**src/rtl/full_adder_if.sv**
```systemverilog
// Operand/result bundle for full_adder: operands with their valid qualifier in one
// direction, registered result and status flags with their valid in the other.
interface full_adder_if #(
    parameter int WIDTH = 1
);
    logic             in_valid;
    logic [WIDTH-1:0] a;
    logic [WIDTH-1:0] b;
    logic             cin;
    logic [WIDTH-1:0] sum;
    logic             cout;
    logic             ovf;
    logic             zero;
    logic             out_valid;

    modport master (
        output in_valid, a, b, cin,
        input  sum, cout, ovf, zero, out_valid
    );

    modport slave (
        input  in_valid, a, b, cin,
        output sum, cout, ovf, zero, out_valid
    );
endinterface

```
**src/rtl/full_adder.sv**
```systemverilog
// Registered WIDTH-bit ripple-carry adder with carry/overflow/zero flags and valid tracking.
// Optional input register stage when FULL_ADDER_IN_REG_EN is defined (latency 2 instead of 1).
module full_adder #(
    parameter int WIDTH = 1
) (
    input  logic         clk,
    input  logic         rst_n,
    full_adder_if.slave  bus
);

    // Operands as seen by the carry chain: straight from the ports or from the input stage.
    logic             stage_valid;
    logic [WIDTH-1:0] stage_a;
    logic [WIDTH-1:0] stage_b;
    logic             stage_cin;

`ifdef FULL_ADDER_IN_REG_EN
    // NOTE: sequential state uses non-blocking assignments and an async active-low reset,
    // so every register clears the instant rst_n falls, discarding in-flight work.
    always_ff @(posedge clk or negedge rst_n) begin
        if (!rst_n) begin
            stage_valid <= 1'b0;
            stage_a     <= '0;
            stage_b     <= '0;
            stage_cin   <= 1'b0;
        end else begin
            stage_valid <= bus.in_valid;
            if (bus.in_valid) begin
                stage_a   <= bus.a;
                stage_b   <= bus.b;
                stage_cin <= bus.cin;
            end
        end
    end
`else
    assign stage_valid = bus.in_valid;
    assign stage_a     = bus.a;
    assign stage_b     = bus.b;
    assign stage_cin   = bus.cin;
`endif

    // Ripple chain: carry[i] enters cell i, carry[WIDTH] leaves the MSB.
    logic [WIDTH:0]   carry;
    logic [WIDTH-1:0] s;

    assign carry[0] = stage_cin;

    for (genvar i = 0; i < WIDTH; i++) begin : g_cell
        assign s[i]       = stage_a[i] ^ stage_b[i] ^ carry[i];
        assign carry[i+1] = (stage_a[i] & stage_b[i])
                          | (stage_a[i] & carry[i])
                          | (stage_b[i] & carry[i]);
    end

    logic [WIDTH-1:0] sum_q;
    logic             cout_q;
    logic             ovf_q;
    logic             zero_q;
    logic             out_valid_q;

    always_ff @(posedge clk or negedge rst_n) begin
        if (!rst_n) begin
            sum_q       <= '0;
            cout_q      <= 1'b0;
            ovf_q       <= 1'b0;
            zero_q      <= 1'b0;
            out_valid_q <= 1'b0;
        end else begin
            out_valid_q <= stage_valid;
            // NOTE: results load only on a valid operand, so idle (possibly X) inputs never
            // reach the outputs; zero is taken from the value being loaded, not the old sum.
            if (stage_valid) begin
                sum_q  <= s;
                cout_q <= carry[WIDTH];
                ovf_q  <= carry[WIDTH] ^ carry[WIDTH-1];
                zero_q <= (s == '0);
            end
        end
    end

    assign bus.sum       = sum_q;
    assign bus.cout      = cout_q;
    assign bus.ovf       = ovf_q;
    assign bus.zero      = zero_q;
    assign bus.out_valid = out_valid_q;

endmodule

```
**src/flat_wrapper.sv**
```systemverilog
// flat-port wrapper written by rule: the top's interface ports become plain ports
module full_adder_flat 
#(
    parameter int WIDTH = 1
)
  (clk, rst_n, bus_in_valid, bus_a, bus_b, bus_cin, bus_sum, bus_cout, bus_ovf, bus_zero, bus_out_valid);
  full_adder_if #(.WIDTH(WIDTH)) bus_i ();
  input  logic clk;
  input  logic rst_n;
  input wire logic [$bits(bus_i.in_valid)-1:0] bus_in_valid;
  input wire logic [$bits(bus_i.a)-1:0] bus_a;
  input wire logic [$bits(bus_i.b)-1:0] bus_b;
  input wire logic [$bits(bus_i.cin)-1:0] bus_cin;
  output wire logic [$bits(bus_i.sum)-1:0] bus_sum;
  output wire logic [$bits(bus_i.cout)-1:0] bus_cout;
  output wire logic [$bits(bus_i.ovf)-1:0] bus_ovf;
  output wire logic [$bits(bus_i.zero)-1:0] bus_zero;
  output wire logic [$bits(bus_i.out_valid)-1:0] bus_out_valid;
  assign bus_i.in_valid = bus_in_valid;
  assign bus_i.a = bus_a;
  assign bus_i.b = bus_b;
  assign bus_i.cin = bus_cin;
  assign bus_sum = bus_i.sum;
  assign bus_cout = bus_i.cout;
  assign bus_ovf = bus_i.ovf;
  assign bus_zero = bus_i.zero;
  assign bus_out_valid = bus_i.out_valid;
  full_adder #(.WIDTH(WIDTH)) u_core (.clk(clk), .rst_n(rst_n), .bus(bus_i));
endmodule
```
**config.mk**
```make
export PLATFORM = ihp-sg13g2
export DESIGN_NAME = full_adder_flat
export DESIGN_NICKNAME = d
export VERILOG_FILES = /design/src/rtl/full_adder_if.sv /design/src/rtl/full_adder.sv /design/src/flat_wrapper.sv
export SDC_FILE = /design/constraint.sdc
export NUM_CORES = 1
export LEC_CHECK = 0
export BUFFER_PORTS_ARGS = -buffer_cell sg13g2_buf_2
export CORE_AREA = 24 24 87 90
export CTS_CLUSTER_DIAMETER = 200
export DETAILED_ROUTE_END_ITERATION = 8
export DIE_AREA = 0 0 111 114
export GPL_ROUTABILITY_DRIVEN = 0
export PLACE_DENSITY = 0.3
export REMOVE_ABC_BUFFERS = 1
export SYNTH_ARGS = -nofsm -noshare
export SYNTH_HDL_FRONTEND = slang
export SYNTH_SLANG_ARGS = --single-unit
export TNS_END_PERCENT = 10
```
**constraint.sdc**
```tcl
create_clock -name clk -period 0.8 [get_ports clk]
set_input_delay 0.04 -clock clk [delete_from_list [all_inputs] [get_ports clk]]
set_output_delay 0.04 -clock clk [all_outputs]
set_load 0.05 [all_outputs]
```
* After elaboration in Yosys (flattened, before gate mapping)
Cells that the tools add are included.
Cells by class: order comparisons 0, reductions and logical operators 0, mux-type cells 0, bitwise gates (word level) 9, div/mod/pow operators 0, add/sub/neg operators 0, eq/ne operators 0, shift-type cells 0, multipliers 0
Operator list (count):
- $and A1 B1 Y1 | 3
- $xor A1 B1 Y1 | 3
- $or A1 B1 Y1 | 2
- $not A1 Y1 | 1
Storage, ports and cells: ROM bits 0, bits of input ports 6, bits in registers 5, memories 0, bits in latches 0, RAM bits 0, logic and storage cells 14

* Logic depth before layout (Yosys ltp)
Gate-level depths: netlist (run 1).
depth after elaboration 4, depth in mapped cells 3, gate-level depth less buffers 3

* Worst setup path before layout (run 1)
No wires, ideal clock.
path kind register to register, from register u_core.bus.sum (netlist name), to register u_core.sum_q, in the netlist u_core.bus.sum, arrival 442 ps, clock period less this slack 561 ps, stages on the path, launching flop included 2, buffers on the path 0, data required time 681 ps, slack 239 ps, cells stage by stage dfrbpq_1 -> mux2_1
RTL lines:
- end signal: assignment | line full_adder.sv:73 | sum_q <= s;
- end: declaration | line full_adder.sv:55 | logic [WIDTH-1:0] sum_q;

* Worst setup path after layout (run 1)
from register u_core.ovf_q, in the netlist u_core.bus.ovf, to output port bus_ovf
RTL lines:
- start: declaration | line full_adder.sv:57 | logic ovf_q;
- start signal: assignment | line full_adder.sv:75 | ovf_q <= carry[WIDTH] ^ carry[WIDTH-1];
- end: declaration | line flat_wrapper.sv:16 | output wire logic [$bits(bus_i.ovf)-1:0] bus_ovf;
No word-level cell between the ends.

==> out/metrics.yaml, run 1 <==
power:
  p_comb_share_pct: 19.7
  p_total_mw: 0.645
  switching_power_mw: 0.154
  p_leak_nw: 204
  ir_drop_uv: 2570
  power_frac_seq_pct: 58.8
  power.density_nw_per_um2: 1230
  intPower_mw: 0.491
  swShare_pct: 23.9
  p_clk_share_pct: 21.5
min_path:
  holdCritStartpoint: "bus_in_valid"
  worstHoldPathType: "in2reg"
  worst_hold_path.num_cells: 1
  hold_end: "u_core.bus.out_valid$_DFF_PN0_"
worst_setup_path:
  critPathKind: "reg2out"
  cp_max_fo: 2
  crit_required_ns: 0.76
  r2r_end: "u_core.bus.sum$_DFFE_PN0P_"
  start_kind: "flop"
  cp_slowest_cell: "dfrbpq_1"
  critPathTopFamily: "flip-flops"
  worstReg2RegStart: "u_core.bus.sum$_DFFE_PN0P_"
  crit_buf_inv: 1
  rrSetupSlack_ns: 0.39
  critPathMaxStageDelay_ns: 0.19
  r2r_cells: 1
  worstPathCellList: "buf_2"
  crit_path_end_kind: "output pin"
  crit_arrival_ns: 0.48
die:
  design.core.area_sq_um: 3800
  start_util_pct: 10.5
  n_tap_cell: 0
  fp-row-count: 16
  die_h_um: 114
  pin_count: 11
  dieWidth_um: 111
  dieArea_sq_um: 12700
sta:
  tns_ns: 0
  fin_skew_ns: 0
  setup_ws_ns: 0.280
  slew_viol_final: 0
  final_hold_viol_count: 0
  drv_fanout: 0
  min_period_over_period_pct: 65.1
  setup_viol: 0
  rsz0062_at_grt: "false"
  relSlewSlack_pct: 94.7
  max_slew.worst_pin.slew_ns: 0.132
  fmax_ghz: 1.92
  period_minus_slack_ns: 0.520
synth:
  yosysWarnings: 1
  synthFlopType: "dfrbpq_1"
  synth_most_common_cell: "dfrbpq_1"
  synth_top_area_cell: "dfrbpq_1"
  synthDistinctLibCells: 8
  synthCells: 18
  synth.cell_area_sq_um: 399
  ys_ff_latch: 5
  ys_top_cells_by_area: "dfrbpq_1 (61%), mux2_1 (14%), xnor2_1 (7.3%), nor2_1 (5.5%), a21oi_1 (4.5%)"
  synthTopCellsByCount: "dfrbpq_1 (5), mux2_1 (3), nor2_1 (3)"
  ys_seq_area_share_pct: 61.4
  yosys.area.top_type_share_pct: 61.4
  syn_avg_cell_area_sq_um: 22.2
detailed_routing:
  drtPass1Iterations: 2
  routedWlPerCell_um: 28.8
  vias: 164
  finalWirelength_um: 922
  wl_metal3_um: 629
  wl_metal2_um: 292
  drc: 0
  drt-initial-drc-count: 14
  dr_wl_metal4_um: 0
  post_drt_via_cell_ratio: 5.13
  final_antenna_net_count: 0
placed_design:
  port_buffers: 10
  place_ws_ns: 0.188
  place_hpwl_um: 762
  dp_cells: 28
clocking:
  clk_latency_ns: 0.14
  numClockSinks: 5
  cts_tree: "done"
  clkTransAtPathRegs_ns: 0.04
  cts_max_level: 1
  root_buffer: "buf_2"
  cts_made_buffers: 3
  hold_buffers: 0
  post-cts-setup-buffer-count: 0
  ctsResizeCount: 0
  cts_max_path_buffers: 2
finish:
  finalNetCount: 39
  insertedDiodeCount: 0
  layout.filler_cells: 296
  finalNonFillerCells: 32
  drive_above_1_share_pct: 40.6
  area_growth_syn_to_layout_pct: 30.9
status:
  status: "completed"
grt:
  antenna_found_initial: 0
  grt_use_total_pct: 1.13
  grt_pass1_wl_mm: 1.32
  grt_start_max_net_pins: 7
  grt.overflow.total: 0
  grt_pass1_vias: 197
job:
  max-cap-violations: 0
[state kept, by name (all words and copies together) (netlist names)]
signal,cells
u_core.bus.cout,1
u_core.bus.out_valid,1
u_core.bus.ovf,1
u_core.bus.sum,1
u_core.bus.zero,1
[routing by layer]
metal,vias up,part of all wire (%),GRT usage [%]
Metal5,-,0,0
Metal4,0,0,0
Metal3,0,68,2.84
Metal2,71,32,1.47
Metal1,93,-,-
[how the worst max path moves through the flow]
| stage | from | end | slack (ns) | cells after the start |
|---|---|---|---|---|
| floorplan | u_core.bus.sum$_DFFE_PN0P_ | u_core.bus.sum$_DFFE_PN0P_ | 0.24 | 1 |
| global placement | bus_cin | u_core.bus.sum$_DFFE_PN0P_ | 0.21 | 4 |
| detailed placement | bus_cin | u_core.bus.sum$_DFFE_PN0P_ | 0.19 | 4 |
| CTS | u_core.bus.sum$_DFFE_PN0P_ | bus_sum | 0.26 | 1 |
| global route | u_core.bus.ovf$_DFFE_PN0P_ | bus_ovf | 0.24 | 1 |
| finish | u_core.bus.ovf$_DFFE_PN0P_ | bus_ovf | 0.28 | 1 |
[cell families (layout without fill, tap and decap cells)]
| kind of cell | Yosys count | count (layout) | synth area share [%] |
|---|---|---|---|
| flops | 5 | 5 | 61.4 |
| simple gates | 5 | 5 | 10.9 |
| xor+xnor | 2 | 2 | 7.27 |
| buf+inv | 0 | 14 | 0 |
| mux | 3 | 3 | 13.6 |
| compound gates | 3 | 3 | 6.82 |
[layout by cell type (no fill, tap or decap)]
cell / instances
buf_2: 13
dfrbpq_1: 5
mux2_1: 3
nor2_1: 3
xnor2_1: 2
a21oi_1: 2
nand2b_1: 1
nand3b_1: 1
o21ai_1: 1
inv_1: 1
[area by class of cell]
type / count / area (sq um) / share of cell area [%]
Timing Repair Buffer: 10 / 90.7 / 17.4
Clock buffer: 3 / 27.2 / 5.21
Multi-Input combinational cell: 13 / 154 / 29.5
Clock inverter: 1 / 5.44 / 1.04
Sequential cell: 5 / 245 / 46.9
[per-stage QoR]
step | hold WS [ns] | instance area (sq um) | util (%)
6_report | 0.0409 | 523 | 13.7
5_1_grt | 0.0378 | 523 | 13.7
3_3_place_gp | 0.183 | 490 | 12.9
2_1_floorplan | 0.0722 | 399 | -
3_5_place_dp | 0.188 | 490 | 12.9
4_1_cts | 0.0399 | 523 | 13.7
[power groups by stage]
stage | combinational, mW | sequential (mW) | clock, mW
after global placement | 0.126 | 0.382 | 0
after detailed placement | 0.129 | 0.383 | 0
final | 0.127 | 0.379 | 0.139
after floorplan | 0.0275 | 0.433 | 0
after CTS | 0.129 | 0.380 | 0.145
after global routing | 0.135 | 0.382 | 0.155
(Power assumes the default switching activity.)
==> run 2: changes to the inputs <==
--- a/config.mk
+++ b/config.mk
@@ -5,6 +5,7 @@
 export SDC_FILE = /design/constraint.sdc
 export NUM_CORES = 1
 export LEC_CHECK = 0
+export ABC_AREA = 1
 export BUFFER_PORTS_ARGS = -buffer_cell sg13g2_buf_2
 export CORE_AREA = 24 24 87 90
 export CTS_CLUSTER_DIAMETER = 200
==> out/metrics.yaml, run 2 <==
die:
  dieWidth_um: 111  # unchanged
  fp-row-count: 16  # unchanged
  n_tap_cell: 0  # unchanged
  start_util_pct: 11.6  # +1.1 points
  die_h_um: 114  # unchanged
  dieArea_sq_um: 12700  # unchanged
  design.core.area_sq_um: 3800  # unchanged
  pin_count: 11  # unchanged
sta:
  fin_skew_ns: 0  # unchanged
  fmax_ghz: 1.92  # -0.25%
  drv_fanout: 0  # unchanged
  tns_ns: 0  # unchanged
  max_slew.worst_pin.slew_ns: 0.118  # -0.0136 ns
  relSlewSlack_pct: 95.3  # +0.54 points
  rsz0062_at_grt: "false"
  slew_viol_final: 0  # unchanged
  period_minus_slack_ns: 0.522  # +0.00128 ns
  min_period_over_period_pct: 65.2  # +0.16 points
  final_hold_viol_count: 0  # unchanged
  setup_viol: 0  # unchanged
finish:
  mostFrequentLayoutCell: "buf_2"
  finalNetCount: 49  # +26%
  layout_common_cells: "buf_2 (13), nand2_1 (6), dfrbpq_1 (5)"
  drive_above_1_share_pct: 47.6  # +7.0 points
  area_growth_syn_to_layout_pct: 28.0
  insertedDiodeCount: 0  # unchanged
grt:
  antenna_found_initial: 0  # unchanged
  grt_start_max_net_pins: 7  # unchanged
  grt_use_total_pct: 1.18  # +0.049 points
  grt_pass1_wl_mm: 1.40  # +5.4%
  grt_pass1_vias: 230  # +17%
  grt.overflow.total: 0  # unchanged
min_path:
  holdCritStartpoint: "bus_in_valid"
  worstHoldPathType: "in2reg"
clocking:
  numClockSinks: 5  # unchanged
  cts_tree: "done"
  cts_made_buffers: 3  # unchanged
  hold_buffers: 0  # unchanged
  root_buffer: "buf_2"
  clk_latency_ns: 0.14  # about the same
  post-cts-setup-buffer-count: 0  # unchanged
  cts_max_level: 1  # unchanged
  cts_max_path_buffers: 2  # unchanged
  ctsResizeCount: 0  # unchanged
  clkTransAtPathRegs_ns: 0.04  # about the same
synth:
  synthFlopType: "dfrbpq_1"
  synthCells: 28  # +10
  yosysWarnings: 1  # unchanged
  synthTopCellsByCount: "nand2_1 (6), dfrbpq_1 (5), nand2_2 (4)"
  syn_avg_cell_area_sq_um: 15.7  # -29%
  synth_top_area_cell: "dfrbpq_1"
  ys_seq_area_share_pct: 55.6  # -5.8 points
  synth.cell_area_sq_um: 441  # +10%
  ys_ff_latch: 5  # unchanged
  synthDistinctLibCells: 10  # +2
  yosys.area.top_type_share_pct: 55.6  # -5.8 points
  synth_most_common_cell: "nand2_1"
  ys_top_cells_by_area: "dfrbpq_1 (56%), nand2_1 (9.9%), nand2_2 (9.9%), a21oi_1 (6.2%), o21ai_1 (4.1%)"
detailed_routing:
  drt-initial-drc-count: 12  # -2
  finalWirelength_um: 989  # +7.3%
  drc: 0  # unchanged
  post_drt_via_cell_ratio: 5.00  # -2.4%
  final_antenna_net_count: 0  # unchanged
  drtPass1Iterations: 2  # unchanged
  vias: 210  # +28%
  routedWlPerCell_um: 23.5  # -18%
worst_setup_path:
  critPathMaxStageDelay_ns: 0.19  # about the same
  critPathKind: "reg2out"
  cp_max_fo: 2  # unchanged
  crit_path_end_kind: "output pin"
  cp_slowest_cell: "dfrbpq_1"
  crit_arrival_ns: 0.48  # about the same
  critPathTopFamily: "flip-flops"
  start_kind: "flop"
  crit_buf_inv: 1  # unchanged
  worstPathCellList: "buf_2"
  startpoint: "u_core.bus.cout$_DFFE_PN0P_"
  crit_required_ns: 0.76  # about the same
  worstReg2RegStart: "u_core.bus.ovf$_DFFE_PN0P_"
power:
  power.density_nw_per_um2: 1090  # -12%
  ir_drop_uv: 1020  # -60%
  p_total_mw: 0.614  # -4.7%
  p_leak_nw: 202  # -1.0%
job:
  max-cap-violations: 0  # unchanged
placed_design:
  port_buffers: 10  # unchanged
status:
  status: "completed"
run 2: cell count changes in the layout (fill, tap and decap cells not counted), moves of 2 or more:
cell	before	now
inv_1	1	4
mux2_1	3	0
nand2_1	0	6
nand2_2	0	4
xnor2_1	2	0
run 2: cell families (layout without fill, tap and decap cells):
family / count (synthesis) / in the layout / synth area share [%]
compound gates: 6 / 6 / 13.6
flops: 5 / 5 / 55.6
buf+inv: 4 / 18 / 5.35
simple gates: 13 / 13 / 25.5
run 2: cell type report:
cell class	instances	area [sq um]
clock inverters	1	5.44
clock buffers	3	27.2
flip-flops and latches	5	245
inverters	4	23.6
multi-input cells	19	172
fillers	297	3240
repair buffers	10	90.7
run 2: worst paths after layout:
check                      depth (start not counted)                              to  slack (ns)
setup / recovery                                   1                        bus_cout        0.28
hold / removal                                     1  u_core.bus.out_valid$_DFF_PN0_        0.02
setup reg to reg                                   2      u_core.bus.ovf$_DFFE_PN0P_        0.40
hold reg to reg                                    2      u_core.bus.ovf$_DFFE_PN0P_        0.29
max in group asynchronous                          1     u_core.bus.cout$_DFFE_PN0P_        0.67
min in group asynchronous                          1     u_core.bus.zero$_DFFE_PN0P_        0.11
run 2: routing by layer:
metal   global-route usage (%)  wire length, um  up-vias
Metal1                       -                -      119
Metal2                    1.89              358       91
Metal3                    2.70              631        0
Metal4                       0                0        0
Metal5                       0                0        -
run 2: power by group:
group / total (mW) / switching [mW] / internal, mW
Sequential: 0.367 / 0.00707 / 0.360
Combinational: 0.106 / 0.0747 / 0.0315
Clock: 0.141 / 0.0639 / 0.0772
run 2: metrics by stage:
step / hold slack (ns) / area (sq um) / util, % / setup slack, ns / std cells
final: 0.0245 / 564 / 14.8 / 0.278 / 42
after detailed placement: 0.181 / 532 / 14.0 / 0.279 / 38
after CTS: 0.0287 / 564 / 14.8 / 0.261 / 42
after global placement: 0.179 / 532 / 14.0 / 0.272 / 38
after floorplan: 0.0722 / 441 / - / 0.241 / 28
after global routing: 0.0227 / 564 / 14.8 / 0.229 / 42
